## src/rtl/alu_result_buffer.sv

```systemverilog
// alu_result_buffer
//   First-word-fall-through buffer for ALU results awaiting writeback. Each
//   entry holds {BusW, Zero, Rd, RegWrite}. RegWrite is forced to 0 on entry
//   when Rd addresses register 31 (XZR).
//
//   Optional feature (macro ALU_RESULT_FWD_EN): combinational forwarding lookup.
//   FwdHit/FwdData report the youngest occupied entry that writes FwdRn.
//   Without the macro, FwdHit/FwdData are tied to 0 and FwdRn is ignored.
//
// Ports
//   CLK, Reset                  clock; synchronous active-high reset
//   InValid/InReady             push handshake; InReady depends on state only
//   BusW, Zero, Rd, RegWrite    incoming ALU result
//   OutValid/OutReady           pop handshake for the head entry
//   OutBusW/OutZero/OutRd/OutRegWrite  head entry fields; 0 while empty
//   Count                       number of occupied entries
//   FwdRn, FwdHit, FwdData      forwarding lookup

module alu_result_buffer #(
  parameter int unsigned DEPTH = 4,
  parameter int unsigned RW    = 5
) (
  input  logic                     CLK,
  input  logic                     Reset,
  input  logic                     InValid,
  output logic                     InReady,
  input  logic [63:0]              BusW,
  input  logic                     Zero,
  input  logic [RW-1:0]            Rd,
  input  logic                     RegWrite,
  output logic                     OutValid,
  input  logic                     OutReady,
  output logic [63:0]              OutBusW,
  output logic                     OutZero,
  output logic [RW-1:0]            OutRd,
  output logic                     OutRegWrite,
  output logic [$clog2(DEPTH):0]   Count,
  input  logic [RW-1:0]            FwdRn,
  output logic                     FwdHit,
  output logic [63:0]              FwdData
);

  localparam int unsigned PW = $clog2(DEPTH);
  localparam int unsigned CW = PW + 1;
  localparam logic [CW-1:0] FullCount = CW'(DEPTH);

  logic [63:0]   busw_q  [DEPTH];
  logic          zero_q  [DEPTH];
  logic [RW-1:0] rd_q    [DEPTH];
  logic          regw_q  [DEPTH];

  logic [PW-1:0] wr_ptr_q, rd_ptr_q;
  logic [CW-1:0] count_q;

  logic push, pop;
  logic regw_in;

  assign InReady  = (count_q < FullCount);
  assign OutValid = (count_q != '0);
  assign Count    = count_q;

  assign push = InValid && InReady;
  assign pop  = OutValid && OutReady;

  // Writes to XZR are never written back.
  assign regw_in = RegWrite && (Rd != '1);

  always_ff @(posedge CLK) begin
    if (Reset) begin
      wr_ptr_q <= '0;
      rd_ptr_q <= '0;
      count_q  <= '0;
    end else begin
      if (push) begin
        busw_q[wr_ptr_q] <= BusW;
        zero_q[wr_ptr_q] <= Zero;
        rd_q[wr_ptr_q]   <= Rd;
        regw_q[wr_ptr_q] <= regw_in;
        wr_ptr_q         <= wr_ptr_q + PW'(1);
      end
      if (pop) begin
        rd_ptr_q <= rd_ptr_q + PW'(1);
      end
      if (push && !pop) begin
        count_q <= count_q + CW'(1);
      end else if (pop && !push) begin
        count_q <= count_q - CW'(1);
      end
    end
  end

  // Head fields are masked so stale storage never leaks out while empty.
  always_comb begin
    OutBusW     = '0;
    OutZero     = 1'b0;
    OutRd       = '0;
    OutRegWrite = 1'b0;
    if (OutValid) begin
      OutBusW     = busw_q[rd_ptr_q];
      OutZero     = zero_q[rd_ptr_q];
      OutRd       = rd_q[rd_ptr_q];
      OutRegWrite = regw_q[rd_ptr_q];
    end
  end

`ifdef ALU_RESULT_FWD_EN
  // Walk from oldest to youngest; a later match overrides an earlier one so
  // the youngest matching entry wins. Same-cycle pushes are not visible.
  always_comb begin
    logic [PW-1:0] idx;
    idx     = '0;
    FwdHit  = 1'b0;
    FwdData = '0;
    for (int unsigned i = 0; i < DEPTH; i++) begin
      idx = rd_ptr_q + PW'(i);
      if ((CW'(i) < count_q) && regw_q[idx] && (rd_q[idx] == FwdRn)) begin
        FwdHit  = 1'b1;
        FwdData = busw_q[idx];
      end
    end
  end
`else
  logic unused_fwd_rn;
  assign unused_fwd_rn = ^FwdRn;
  assign FwdHit        = 1'b0;
  assign FwdData       = '0;
`endif

endmodule

```

## config.mk

```make
export PLATFORM = asap7
export DESIGN_NAME = alu_result_buffer
export DESIGN_NICKNAME = d
export VERILOG_FILES = /design/src/rtl/alu_result_buffer.sv
export SDC_FILE = /design/constraint.sdc
export NUM_CORES = 1
export LEC_CHECK = 0
export BUFFER_PORTS_ARGS = -buffer_cell BUFx4_ASAP7_75t_R
export CAP_MARGIN = 20
export CORE_ASPECT_RATIO = 1.2
export CORE_UTILIZATION = 52
export CORNER = BC
export DETAILED_ROUTE_END_ITERATION = 12
export PLACE_DENSITY = 0.78
export SETUP_SLACK_MARGIN = 5.0
export SLEW_MARGIN = 10
export SYNTH_ARGS = -nofsm -noshare
export SYNTH_HDL_FRONTEND = slang
export SYNTH_SLANG_ARGS = --single-unit
```

## constraint.sdc

```tcl
# times in ps, capacitances in fF
create_clock -name CLK -period 240 [get_ports CLK]
set_input_delay 72 -clock CLK [delete_from_list [all_inputs] [get_ports CLK]]
set_output_delay 72 -clock CLK [all_outputs]
set_load 0.5 [all_outputs]
```

==> results of run 1 <==
-- worst max path at each step --
| stage | cells past startpoint | slack [ps] | from | to |
|---|---|---|---|---|
| after floorplan | 8 | 6 | InValid | Count[2] |
| after global placement | 6 | 1 | flip-flop | OutBusW[61] |
| after detailed placement | 6 | 0.9 | flip-flop | OutBusW[61] |
| after CTS | 6 | -75 | flip-flop | OutBusW[50] |
| after global routing | 6 | -87 | flip-flop | OutBusW[31] |
| final | 6 | -80 | flip-flop | OutBusW[31] |
-- cells in the final DEF (no fill, tap or decap), types with 3 or more instances in the layout --
| master | instances |
|---|---|
| BUFx24_ASAP7_75t_R | 4 |
| AND3x1_ASAP7_75t_R | 5 |
| BUFx3_ASAP7_75t_R | 29 |
| AO21x1_ASAP7_75t_R | 283 |
| NAND2x1_ASAP7_75t_R | 146 |
| AND5x2_ASAP7_75t_R | 4 |
| BUFx4_ASAP7_75t_R | 148 |
| BUFx6f_ASAP7_75t_R | 35 |
| OA21x2_ASAP7_75t_R | 72 |
| BUFx2_ASAP7_75t_R | 11 |
| BUFx4f_ASAP7_75t_R | 15 |
| INVx1_ASAP7_75t_R | 151 |
| TIELOx1_ASAP7_75t_R | 65 |
| OA211x2_ASAP7_75t_R | 142 |
| BUFx12f_ASAP7_75t_R | 18 |
| NOR2x1_ASAP7_75t_R | 285 |
| BUFx8_ASAP7_75t_R | 30 |
| DFFHQNx1_ASAP7_75t_R | 289 |
| INVx3_ASAP7_75t_R | 6 |
| DFFHQNx2_ASAP7_75t_R | 3 |
-- worst max-delay path, delay by kind of cell, from the launching register on --
family,cells,cell delay (ps)
AOI/OAI and AO/OA,2,45
buffers and inverters,3,57
and+or+nand+nor,1,8
DFF,1,53
-- stage by stage --
| stage | util, % | setup slack [ps] |
|---|---|---|
| floorplan | - | 5.74 |
| finish | 61.2 | -80.2 |
| global placement | 57.6 | 0.983 |
| detailed placement | 57.6 | 0.872 |
| CTS | 60.7 | -75.4 |
| global route | 61.2 | -87.2 |
-- timing repair --
action / CTS / global route
gates cloned: 5 / 3
setup endpoints to repair: 76 / 75
pin swaps: 3 / 23
gates resized for setup: 51 / 26
setup buffers: 11 / 6
-- layer usage --
layer | vias up | share of wire [%] | wire length, um
M5 | 0 | 4.1 | 152
M1 | 5363 | - | -
M3 | 644 | 47 | 1720
M6 | 0 | 0 | 0
M7 | - | 0 | 0
M2 | 6856 | 39 | 1450
M4 | 143 | 10 | 367
-- cell type report --
class	instances	area [um2]
clock buffer	55	7.73
clock inverter	4	0.335
fill	1935	145
inverter	156	7.03
multi-input combinational	956	90.5
sequential	293	85.5
tap	156	4.55
tie	65	2.84
timing repair buffer	237	29.7
-- cell families after synthesis --
| family | Yosys count | synth area share [%] |
|---|---|---|
| adder cells (fa/ha/maj) | 1 | 0.104 |
| XOR/XNOR | 2 | 0.163 |
| buffers and inverters | 339 | 10.7 |
| other | 1 | 0.0222 |
| AND/OR/NAND/NOR | 451 | 20.6 |
| flip-flops | 293 | 43.4 |
| AO/OA/AOI/OAI | 502 | 25.0 |
-- sequential cells by signal (all words and copies together) (netlist names), named ones only --
| signal | cells |
|---|---|
| regw_q | 4 |
| rd_ptr_q | 2 |
| Count | 3 |
| zero_q | 4 |
| wr_ptr_q | 2 |
| busw_q | 256 |
| rd_q | 20 |
-- power groups by stage --
stage / registers, mW / logic, mW / clock network (mW)
floorplan: 4.27 / 3.00 / 0
global placement: 4.32 / 3.76 / 0
detailed placement: 4.33 / 3.79 / 0
CTS: 4.27 / 3.94 / 1.45
global route: 4.33 / 4.18 / 1.51
finish: 4.27 / 3.99 / 1.44
==> flow_results.xml, run 1 <==
<?xml version="1.0" encoding="UTF-8"?>
<metrics>
  <group name="logic_synthesis">
    <metric name="post_synth_most_frequent_cells" unit="">293 x DFFHQNx1_ASAP7_75t_R, 285 x NOR2x1_ASAP7_75t_R, 283 x AO21x1_ASAP7_75t_R</metric>
    <metric name="synthFlopType" unit="">DFFHQNx1_ASAP7_75t_R</metric>
    <metric name="ys_top_cells_by_area" unit="">DFFHQNx1_ASAP7_75t_R 43%, NOR2x1_ASAP7_75t_R 13%, AO21x1_ASAP7_75t_R 13%</metric>
    <metric name="synth_top_cell_by_area" unit="">DFFHQNx1_ASAP7_75t_R</metric>
    <metric name="yosysWarnings" unit="">1</metric>
    <metric name="post_synth_inst_count" unit="">1589</metric>
    <metric name="synthesis.area" unit="um2">197</metric>
    <metric name="synth_top_area_share" unit="%">43.4</metric>
    <metric name="synth_most_common_cell" unit="">DFFHQNx1_ASAP7_75t_R</metric>
    <metric name="ys_seq_elements" unit="">293</metric>
    <metric name="synth.lib_cells_used.distinct" unit="">26</metric>
    <metric name="yosysSeqAreaShare" unit="%">43.4</metric>
    <metric name="synth_async_sr_flop_share" unit="%">0</metric>
    <metric name="syn-mean-instance-area" unit="um2">0.124</metric>
  </group>
  <group name="die">
    <metric name="start_util" unit="%">52.8</metric>
    <metric name="die-area" unit="um2">461</metric>
    <metric name="design.core.area" unit="um2">373</metric>
    <metric name="ioPinCount" unit="">221</metric>
    <metric name="cell_rows" unit="">78</metric>
    <metric name="fp.dieH" unit="um">23.3</metric>
    <metric name="die_w" unit="um">19.8</metric>
  </group>
  <group name="run_status">
    <metric name="outcome" unit="">complete, but fails checks</metric>
    <metric name="failed_checks" unit="">setup timing</metric>
  </group>
  <group name="detailed_routing">
    <metric name="detail_route.drc_violations" unit="">0</metric>
    <metric name="initialDrtViolationCount" unit="">316</metric>
    <metric name="firstDrtPassIters" unit="">4</metric>
    <metric name="route.vias.total" unit="">13006</metric>
    <metric name="detail_route.wirelength" unit="um">3690</metric>
    <metric name="route.antenna.remaining_nets" unit="">0</metric>
    <metric name="number_of_vias_per_cell" unit="">6.77</metric>
    <metric name="post_drt_wl_per_cell" unit="um">1.92</metric>
  </group>
  <group name="placed_design">
    <metric name="portBuffers" unit="">150</metric>
    <metric name="hpwlAfterDp" unit="um">2360</metric>
    <metric name="gp_congestion" unit="">0.521</metric>
    <metric name="numPlacedInstances" unit="">1840</metric>
    <metric name="placedInstanceArea" unit="um2">215</metric>
  </group>
  <group name="critical_path">
    <metric name="crit_path_max_fanout" unit="">26</metric>
    <metric name="cpMaxStageDelayCell" unit="">DFFHQNx3_ASAP7_75t_R</metric>
    <metric name="worstSetupEndpointType" unit="">output pin</metric>
    <metric name="cp_cell_instances" unit="">BUFx6f &gt; BUFx12f &gt; NAND2x1 &gt; OA211x2 &gt; OA21x2 &gt; BUFx4</metric>
    <metric name="worstPathRequired" unit="ps">168</metric>
    <metric name="worst-r2r-cell-count" unit="">9</metric>
    <metric name="critical_path.reg2reg.startpoint" unit="">Count[2]</metric>
    <metric name="worst-setup-path-type" unit="">reg2out</metric>
    <metric name="arrival" unit="ps">248</metric>
    <metric name="ff2ff_setup_slack" unit="ps">25</metric>
    <metric name="worstReg2RegEnd" unit="">Count[2]</metric>
    <metric name="timing.critical_path.slowest_cell_delay" unit="ps">53</metric>
    <metric name="setup.worst_path.start_class" unit="">flip-flop</metric>
  </group>
  <group name="power_and_ir_drop">
    <metric name="net_switching_power" unit="mW">2.84</metric>
    <metric name="power.internal" unit="mW">6.86</metric>
    <metric name="power.total" unit="mW">9.70</metric>
    <metric name="vdd.ir_drop.worst" unit="mV">10.4</metric>
    <metric name="combinational_fraction_of_design_power" unit="%">41.1</metric>
    <metric name="power_density_over_cell_area" unit="nW/um2">42500</metric>
    <metric name="power.switching_fraction" unit="%">29.3</metric>
    <metric name="power.share.clock" unit="%">14.8</metric>
    <metric name="seq_power_share" unit="%">44.1</metric>
    <metric name="reported_leakage_power" unit="nW">147</metric>
  </group>
  <group name="clocking">
    <metric name="cts_max_path_buffers" unit="">3</metric>
    <metric name="clk-insertion-delay-late" unit="ps">71</metric>
    <metric name="tritoncts" unit="">built</metric>
    <metric name="clock_tree.root_cell" unit="">BUFx4_ASAP7_75t_R</metric>
    <metric name="htree_num_levels" unit="">2</metric>
    <metric name="cts.sink_count" unit="">293</metric>
    <metric name="worst_setup_hold_path_clk_slew" unit="ps">12</metric>
    <metric name="cts_inserted_buffers" unit="">35</metric>
    <metric name="hold_buffers" unit="">0</metric>
  </group>
  <group name="layout">
    <metric name="post_layout_nonfiller_instances" unit="">1922</metric>
    <metric name="area.growth.synth_to_final" unit="%">16.0</metric>
    <metric name="total_inserted_antenna_cells" unit="">0</metric>
    <metric name="fin_area" unit="um2">228</metric>
    <metric name="final_layout_size_suffix_gt1_share" unit="%">30.0</metric>
    <metric name="layout.nets" unit="">1825</metric>
  </group>
  <group name="hold_path">
    <metric name="worstHoldPathCells" unit="">2</metric>
    <metric name="hold_path_end" unit="">wr_ptr_q[1]</metric>
    <metric name="hold_start" unit="">Reset</metric>
    <metric name="min-delay-path-class" unit="">in2reg</metric>
  </group>
  <group name="grt">
    <metric name="vias_in_the_first_global_route" unit="">12293</metric>
    <metric name="grt_pass1_wl" unit="um">5770</metric>
    <metric name="gr-usage-m3" unit="%">18.9</metric>
    <metric name="global_route.usage.m4" unit="%">3.09</metric>
    <metric name="largest_net_degree_at_the_start_of_global_routing" unit="">59</metric>
    <metric name="grt_overflow" unit="">0</metric>
    <metric name="gr-usage-m2" unit="%">21.5</metric>
    <metric name="gr-max-usage-layer" unit="">M2</metric>
    <metric name="grt_usage" unit="%">9.48</metric>
  </group>
  <group name="sta">
    <metric name="rsz0062_at_grt" unit="">true</metric>
    <metric name="max_freq" unit="GHz">3.12</metric>
    <metric name="fin_hold_viols" unit="">0</metric>
    <metric name="slew_headroom" unit="%">74.3</metric>
    <metric name="holdWs" unit="ps">15.6</metric>
    <metric name="worstMarginPinSlew" unit="ps">82.3</metric>
    <metric name="fin_worst_skew" unit="ps">5.54</metric>
    <metric name="slew_violations" unit="">0</metric>
    <metric name="fin_crit" unit="ps">320</metric>
    <metric name="worst_setup_margin" unit="ps">-80.2</metric>
    <metric name="layout_worst_path_cycle_share" unit="%">133</metric>
    <metric name="finalSetupViolations" unit="">72</metric>
    <metric name="final.setup.tns" unit="ps">-5171</metric>
  </group>
  <group name="flow_run">
    <metric name="timing.max_cap.violations" unit="">0</metric>
  </group>
</metrics>
Power figures use the tool's default switching activity.
==> run 2, diff against run 1 <==
--- a/config.mk
+++ b/config.mk
@@ -8,10 +8,10 @@
 export BUFFER_PORTS_ARGS = -buffer_cell BUFx4_ASAP7_75t_R
 export CAP_MARGIN = 20
 export CORE_ASPECT_RATIO = 1.2
-export CORE_UTILIZATION = 52
+export CORE_UTILIZATION = 58
 export CORNER = BC
 export DETAILED_ROUTE_END_ITERATION = 12
-export PLACE_DENSITY = 0.78
+export PLACE_DENSITY = 0.82
 export SETUP_SLACK_MARGIN = 5.0
 export SLEW_MARGIN = 10
 export SYNTH_ARGS = -nofsm -noshare
==> constraint.sdc (replaced) <==
# times in ps, capacitances in fF
create_clock -name CLK -period 350 [get_ports CLK]
set_input_delay 105 -clock CLK [delete_from_list [all_inputs] [get_ports CLK]]
set_output_delay 105 -clock CLK [all_outputs]
set_load 0.5 [all_outputs]
==> run 2 against run 1 <==
Net effect:
- the flow now finishes without violations
- power is 32% lower
- clock skew is 1.1 ps lower
- wire length is 2.0% lower
- sequential cell count stayed put
- core utilization is 5.0 points higher
- critical path depth stayed put
- hold slack better by 34 ps
- clock power is 30% lower
- die area is 9.4% lower
- combinational power is 35% lower
- register-to-register slack better by 96 ps
- non-clock buffer count is 37 lower
- critical endpoint is now OutBusW[1]
- largest cell class unchanged
- highest routed layer unchanged
==> flow_results.xml, run 2 (synthesized netlist as in run 1, its figures left out) <==
<?xml version="1.0" encoding="UTF-8"?>
<metrics>
  <group name="run_status">
    <metric name="outcome" unit="">completed</metric>
  </group>
  <group name="clocking">
    <metric name="clock_tree.root_cell" unit="">BUFx4_ASAP7_75t_R</metric>
    <metric name="hold_buffers" unit="">0</metric>
    <metric name="cts.sink_count" unit="">293</metric>
    <metric name="worst_setup_hold_path_clk_slew" unit="ps">12</metric>
    <metric name="cts_inserted_buffers" unit="">34</metric>
    <metric name="clk-insertion-delay-late" unit="ps">70</metric>
    <metric name="htree_num_levels" unit="">2</metric>
    <metric name="cts_max_path_buffers" unit="">3</metric>
    <metric name="tritoncts" unit="">built</metric>
  </group>
  <group name="detailed_routing">
    <metric name="route.antenna.remaining_nets" unit="">0</metric>
    <metric name="m4WireLength" unit="um">319</metric>
    <metric name="route.vias.total" unit="">12967</metric>
    <metric name="number_of_vias_per_cell" unit="">6.90</metric>
    <metric name="post_drt_wl_per_cell" unit="um">1.92</metric>
    <metric name="detail_route.drc_violations" unit="">0</metric>
    <metric name="initialDrtViolationCount" unit="">314</metric>
    <metric name="detail_route.wirelength" unit="um">3610</metric>
    <metric name="m3RoutedLength" unit="um">1720</metric>
    <metric name="m2_length" unit="um">1410</metric>
    <metric name="firstDrtPassIters" unit="">4</metric>
  </group>
  <group name="die">
    <metric name="fp.dieH" unit="um">22.2</metric>
    <metric name="start_util" unit="%">58.9</metric>
    <metric name="ioPinCount" unit="">221</metric>
    <metric name="design.core.area" unit="um2">334</metric>
    <metric name="die-area" unit="um2">417</metric>
    <metric name="die_w" unit="um">18.8</metric>
    <metric name="cell_rows" unit="">74</metric>
  </group>
  <group name="sta">
    <metric name="worstMarginPinSlew" unit="ps">128</metric>
    <metric name="layout_worst_path_cycle_share" unit="%">98.7</metric>
    <metric name="slew_headroom" unit="%">59.9</metric>
    <metric name="slew_violations" unit="">0</metric>
    <metric name="rsz0062_at_grt" unit="">true</metric>
    <metric name="finalSetupViolations" unit="">0</metric>
    <metric name="max_freq" unit="GHz">2.89</metric>
    <metric name="fin_crit" unit="ps">346</metric>
    <metric name="fin_hold_viols" unit="">0</metric>
    <metric name="fin_worst_skew" unit="ps">4.47</metric>
  </group>
  <group name="grt">
    <metric name="grt_usage" unit="%">10.4</metric>
    <metric name="largest_net_degree_at_the_start_of_global_routing" unit="">72</metric>
    <metric name="vias_in_the_first_global_route" unit="">12339</metric>
    <metric name="grt_pass1_wl" unit="um">5800</metric>
    <metric name="grt_overflow" unit="">0</metric>
  </group>
  <group name="power_and_ir_drop">
    <metric name="reported_leakage_power" unit="nW">137</metric>
    <metric name="power_density_over_cell_area" unit="nW/um2">29600</metric>
    <metric name="power.switching_fraction" unit="%">29.3</metric>
    <metric name="net_switching_power" unit="mW">1.92</metric>
    <metric name="power.total" unit="mW">6.55</metric>
    <metric name="seq_power_share" unit="%">44.8</metric>
    <metric name="vdd.ir_drop.worst" unit="mV">6.18</metric>
    <metric name="combinational_fraction_of_design_power" unit="%">39.8</metric>
    <metric name="power.share.clock" unit="%">15.4</metric>
    <metric name="power.internal" unit="mW">4.63</metric>
  </group>
  <group name="placed_design">
    <metric name="portBuffers" unit="">150</metric>
    <metric name="gp_congestion" unit="">0.541</metric>
    <metric name="placedInstanceArea" unit="um2">211</metric>
    <metric name="hpwlAfterDp" unit="um">2300</metric>
  </group>
  <group name="critical_path">
    <metric name="arrival" unit="ps">241</metric>
    <metric name="worstSetupEndpointType" unit="">output pin</metric>
    <metric name="worst-r2r-cell-count" unit="">8</metric>
    <metric name="worst-setup-path-type" unit="">reg2out</metric>
    <metric name="setup.worst_path.start_class" unit="">flip-flop</metric>
    <metric name="worstPathRequired" unit="ps">245</metric>
    <metric name="crit_path_max_fanout" unit="">28</metric>
  </group>
  <group name="layout">
    <metric name="largest_register_ffs" unit="">256</metric>
    <metric name="total_inserted_antenna_cells" unit="">0</metric>
    <metric name="most_used_cells_in_the_layout_excluding_fill_and_tap_cells" unit="">291 x DFFHQNx1_ASAP7_75t_R, 285 x NOR2x1_ASAP7_75t_R, 283 x AO21x1_ASAP7_75t_R</metric>
    <metric name="largest_register" unit="">busw_q</metric>
    <metric name="final_layout_size_suffix_gt1_share" unit="%">28.3</metric>
    <metric name="layout_top_registers" unit="">busw_q: 256 flops, rd_q: 20 flops</metric>
    <metric name="mostFrequentLayoutCell" unit="">DFFHQNx1_ASAP7_75t_R</metric>
    <metric name="layout.nets" unit="">1788</metric>
    <metric name="fin_area" unit="um2">221</metric>
    <metric name="area.growth.synth_to_final" unit="%">12.4</metric>
  </group>
  <group name="flow_run">
    <metric name="timing.max_cap.violations" unit="">0</metric>
  </group>
  <group name="hold_path">
    <metric name="min-delay-path-class" unit="">reg2reg</metric>
    <metric name="worstHoldPathCells" unit="">2</metric>
  </group>
</metrics>
==> run 2: cell count changes in the layout (fill, tap and decap cells not counted), sizes merged <==
cell   before  now
INV       160  156
BUF       292  260
NAND3       1    2
==> run 2: worst max-delay path, cell delays in order (launching register included) <==
cell,delay [ps]
DFFHQNx3_ASAP7_75t_R,51
BUFx6f_ASAP7_75t_R,20
BUFx12f_ASAP7_75t_R,21
NAND2x1_ASAP7_75t_R,7
OA211x2_ASAP7_75t_R,25
OA21x2_ASAP7_75t_R,17
BUFx4_ASAP7_75t_R,18
==> run 2: through the flow <==
| step | TNS [ps] | hold slack [ps] | util, % | cells | worst slack [ps] |
|---|---|---|---|---|---|
| 2_1_floorplan | 0 | 46.8 | - | 1653 | 73.0 |
| 3_3_place_gp | 0 | 48.1 | 63.1 | 1814 | 54.1 |
| 3_5_place_dp | 0 | 48.7 | 63.1 | 1814 | 53.8 |
| 4_1_cts | 0 | 46.6 | 65.9 | 1879 | 3.63 |
| 5_1_grt | -61.0 | 47.1 | 66.2 | 1879 | -4.80 |
| 6_report | 0 | 49.7 | 66.2 | 1879 | 4.49 |
==> run 2: layer usage <==
metal  vias up  global-route usage (%)  part of all wire, %
M7           -                       0                    0
M6           0                       0                    0
M5           0                    3.16                  4.4
M4         140                    2.81                  8.8
M3         644                    21.1                   48
M2        6890                    23.6                   39
M1        5293                       -                    -
==> run 2: timing repair <==
action                     in CTS  in global routing
setup endpoints to repair      71                 71
setup buffers                   4                  0
cloned                          1                  0
gates resized for setup         7                 25
pin swaps                       1                  1
hold endpoints to repair        0                  0
==> run 2: cell type report <==
cell class                 instances  area (um2)
tie                               65        2.84
fill                            1675         113
timing repair buffer             200        22.8
multi-input combinational        957        90.8
sequential                       293        85.5
tap                              148        4.32
clock buffer                      60        8.30
inverter                         156        6.87
==> run 2: power groups by stage <==
stage | clock network [mW] | logic [mW] | registers [mW]
2_1_floorplan | 0 | 2.06 | 2.93
3_3_place_gp | 0 | 2.54 | 2.97
3_5_place_dp | 0 | 2.57 | 2.97
4_1_cts | 1.02 | 2.61 | 2.93
5_1_grt | 1.06 | 2.74 | 2.97
6_report | 1.01 | 2.61 | 2.93
==> run 2: worst paths after layout <==
check,from,end,slack [ps]
min,busw_q[0][23],busw_q[0][23],50
max,flip-flop,OutBusW[1],4
min reg2reg,busw_q[0][23],busw_q[0][23],50
max reg2reg,Count[2],Count[2],121
==> run 3, diff against run 2 <==
--- a/config.mk
+++ b/config.mk
@@ -7,11 +7,14 @@
 export LEC_CHECK = 0
 export BUFFER_PORTS_ARGS = -buffer_cell BUFx4_ASAP7_75t_R
 export CAP_MARGIN = 20
+export CELL_PAD_IN_SITES_DETAIL_PLACEMENT = 1
+export CELL_PAD_IN_SITES_GLOBAL_PLACEMENT = 1
 export CORE_ASPECT_RATIO = 1.2
-export CORE_UTILIZATION = 58
+export CORE_UTILIZATION = 45
 export CORNER = BC
 export DETAILED_ROUTE_END_ITERATION = 12
-export PLACE_DENSITY = 0.82
+export PLACE_DENSITY_LB_ADDON = 0.1
+export REMOVE_ABC_BUFFERS = 1
 export SETUP_SLACK_MARGIN = 5.0
 export SLEW_MARGIN = 10
 export SYNTH_ARGS = -nofsm -noshare
==> run 3 against run 2 <==
Net effect:
- the flow now finishes with violations (setup timing)
- cell area increased by 0.79%
- combinational power increased by 2%
- setup slack got worse by 8.6 ps
- sequential share of layout area decreased by 0.30 points
- global-route usage decreased by 1.1 points
- register-to-register slack improved by 3 ps
- sequential cell count unchanged
- sequential power about the same
- critical path type unchanged
==> flow_results.xml, run 3 (synthesized netlist as in run 1, its figures left out) <==
<?xml version="1.0" encoding="UTF-8"?>
<metrics>
  <group name="grt">
    <metric name="grt_pass1_wl" unit="um">6450</metric>
    <metric name="grt_overflow" unit="">0</metric>
    <metric name="vias_in_the_first_global_route" unit="">12684</metric>
    <metric name="largest_net_degree_at_the_start_of_global_routing" unit="">72</metric>
    <metric name="grt_usage" unit="%">9.31</metric>
  </group>
  <group name="clocking">
    <metric name="tritoncts" unit="">built</metric>
    <metric name="worst_setup_hold_path_clk_slew" unit="ps">15</metric>
    <metric name="cts_inserted_buffers" unit="">16</metric>
    <metric name="cts_max_path_buffers" unit="">3</metric>
    <metric name="clock_tree.root_cell" unit="">BUFx8_ASAP7_75t_R</metric>
    <metric name="hold_buffers" unit="">0</metric>
    <metric name="clk-insertion-delay-late" unit="ps">65</metric>
    <metric name="cts.sink_count" unit="">293</metric>
    <metric name="htree_num_levels" unit="">1</metric>
  </group>
  <group name="power_and_ir_drop">
    <metric name="reported_leakage_power" unit="nW">142</metric>
    <metric name="power_density_over_cell_area" unit="nW/um2">29300</metric>
    <metric name="vdd.ir_drop.worst" unit="mV">8.09</metric>
  </group>
  <group name="detailed_routing">
    <metric name="route.antenna.remaining_nets" unit="">0</metric>
    <metric name="number_of_vias_per_cell" unit="">6.88</metric>
    <metric name="firstDrtPassIters" unit="">4</metric>
    <metric name="detail_route.wirelength" unit="um">4130</metric>
    <metric name="initialDrtViolationCount" unit="">279</metric>
    <metric name="post_drt_wl_per_cell" unit="um">2.20</metric>
    <metric name="detail_route.drc_violations" unit="">0</metric>
    <metric name="route.vias.total" unit="">12926</metric>
  </group>
  <group name="layout">
    <metric name="most_used_cells_in_the_layout_excluding_fill_and_tap_cells" unit="">291 x DFFHQNx1_ASAP7_75t_R, 285 x NOR2x1_ASAP7_75t_R, 283 x AO21x1_ASAP7_75t_R</metric>
    <metric name="largest_register_ffs" unit="">256</metric>
    <metric name="fin_area" unit="um2">223</metric>
    <metric name="finalCoreUtilization" unit="%">51.6</metric>
    <metric name="final_layout_size_suffix_gt1_share" unit="%">28.0</metric>
    <metric name="total_inserted_antenna_cells" unit="">0</metric>
    <metric name="mostFrequentLayoutCell" unit="">DFFHQNx1_ASAP7_75t_R</metric>
    <metric name="area.growth.synth_to_final" unit="%">13.3</metric>
    <metric name="layout.nets" unit="">1783</metric>
    <metric name="layout_top_registers" unit="">busw_q: 256 flops, rd_q: 20 flops</metric>
    <metric name="largest_register" unit="">busw_q</metric>
    <metric name="final.fill_count" unit="">2961</metric>
  </group>
  <group name="sta">
    <metric name="slew_violations" unit="">0</metric>
    <metric name="fin_worst_skew" unit="ps">5.65</metric>
    <metric name="worst_setup_margin" unit="ps">-4.09</metric>
    <metric name="finalSetupViolations" unit="">18</metric>
    <metric name="worstMarginPinSlew" unit="ps">90.3</metric>
    <metric name="fin_crit" unit="ps">354</metric>
    <metric name="holdWs" unit="ps">48.6</metric>
    <metric name="fin_hold_viols" unit="">0</metric>
    <metric name="rsz0062_at_grt" unit="">true</metric>
    <metric name="final.setup.tns" unit="ps">-37.4</metric>
    <metric name="max_freq" unit="GHz">2.82</metric>
    <metric name="layout_worst_path_cycle_share" unit="%">101</metric>
    <metric name="slew_headroom" unit="%">71.8</metric>
  </group>
  <group name="placed_design">
    <metric name="place_ws" unit="ps">50.1</metric>
    <metric name="placedInstanceArea" unit="um2">211</metric>
    <metric name="gp_congestion" unit="">0.546</metric>
    <metric name="hpwlAfterDp" unit="um">2610</metric>
    <metric name="portBuffers" unit="">150</metric>
  </group>
  <group name="die">
    <metric name="ioPinCount" unit="">221</metric>
    <metric name="die-area" unit="um2">525</metric>
    <metric name="cell_rows" unit="">84</metric>
    <metric name="start_util" unit="%">45.5</metric>
    <metric name="fp.dieH" unit="um">24.9</metric>
    <metric name="die_w" unit="um">21.1</metric>
    <metric name="design.core.area" unit="um2">432</metric>
  </group>
  <group name="critical_path">
    <metric name="worstPathRequired" unit="ps">245</metric>
    <metric name="arrival" unit="ps">249</metric>
    <metric name="worstReg2RegEnd" unit="">busw_q[0][37]</metric>
    <metric name="crit_path_max_fanout" unit="">71</metric>
    <metric name="setup.worst_path.start_class" unit="">flip-flop</metric>
    <metric name="worstSetupEndpointType" unit="">output pin</metric>
    <metric name="worst-r2r-cell-count" unit="">5</metric>
    <metric name="ff2ff_setup_slack" unit="ps">124</metric>
    <metric name="endpoint" unit="">OutBusW[3]</metric>
    <metric name="worst-setup-path-type" unit="">reg2out</metric>
    <metric name="critical_path.reg2reg.startpoint" unit="">Count[2]</metric>
  </group>
  <group name="run_status">
    <metric name="outcome" unit="">complete, but fails checks</metric>
    <metric name="failed_checks" unit="">setup timing</metric>
  </group>
  <group name="hold_path">
    <metric name="min-delay-path-class" unit="">reg2reg</metric>
  </group>
  <group name="flow_run">
    <metric name="timing.max_cap.violations" unit="">0</metric>
  </group>
</metrics>
run 3: changes by cell type in the layout (fill, tap and decap cells not counted), moves of 4 or more:
cell	before	now
BUFx3_ASAP7_75t_R	13	22
BUFx12_ASAP7_75t_R	1	5
NAND2x2_ASAP7_75t_R	2	10
NAND2x1_ASAP7_75t_R	145	137
BUFx4_ASAP7_75t_R	154	144
BUFx6f_ASAP7_75t_R	27	20
BUFx12f_ASAP7_75t_R	5	10
BUFx8_ASAP7_75t_R	32	5
BUFx16f_ASAP7_75t_R	0	16
BUFx2_ASAP7_75t_R	14	2
run 3: worst max-delay path: stages, from the launching register on:
cell	delay (ps)
DFFHQNx1_ASAP7_75t_R	45
BUFx8_ASAP7_75t_R	33
OA211x2_ASAP7_75t_R	49
OA21x2_ASAP7_75t_R	18
BUFx4_ASAP7_75t_R	18
run 3: what timing repair did:
action	CTS	global route
gates resized for setup	68	14
pin swaps	14	8
setup buffers	4	0
setup endpoints to repair	71	71
cloned	11	4
run 3: area by class of cell:
type / instances / area [um2] / area share, %
Tap cell: 168 / 4.90 / 2.20
Timing Repair Buffer: 214 / 25.4 / 11.4
Inverter: 156 / 6.88 / 3.08
Multi-Input combinational cell: 956 / 91.1 / 40.8
Sequential cell: 293 / 85.5 / 38.3
Clock inverter: 1 / 0.117 / 0.0523
Clock buffer: 25 / 6.44 / 2.89
Tie cell: 65 / 2.84 / 1.27
run 3: how the worst min path moves through the flow:
stage                  start       endpoint  slack, ps  cells after the start
6_report       busw_q[0][23]  busw_q[0][23]         49                      2
5_1_grt        busw_q[2][13]  busw_q[2][13]         51                      2
4_1_cts        busw_q[0][23]  busw_q[0][23]         49                      2
3_5_place_dp   busw_q[0][23]  busw_q[0][23]         48                      2
3_3_place_gp   busw_q[0][23]  busw_q[0][23]         48                      2
2_1_floorplan  busw_q[0][23]  busw_q[0][23]         47                      2
run 3: metrics by stage:
step | instances | power, mW
after floorplan | 1470 | 5.18
after global placement | 1834 | 5.52
after detailed placement | 1834 | 5.55
after CTS | 1875 | 6.57
after global routing | 1878 | 6.78
final | 1878 | 6.54
run 3: layer usage:
layer / routed length, um / part of all wire (%) / vias to the layer above / global-route usage, %
M7: 0 / 0 / - / 0
M6: 0 / 0 / 0 / 0
M5: 117 / 2.8 / 0 / 2.01
M4: 271 / 6.6 / 102 / 2.12
M3: 1980 / 48 / 491 / 19.2
M2: 1760 / 43 / 7068 / 21.8
M1: - / - / 5265 / -
run 3: where the power goes:
| part | switching, mW | total [mW] | leakage [nW] | internal, mW |
|---|---|---|---|---|
| Combinational | 0.992 | 2.65 | 91.4 | 1.66 |
| Clock | 0.438 | 0.954 | 6.44 | 0.516 |
| Sequential | 0.504 | 2.93 | 44.1 | 2.43 |
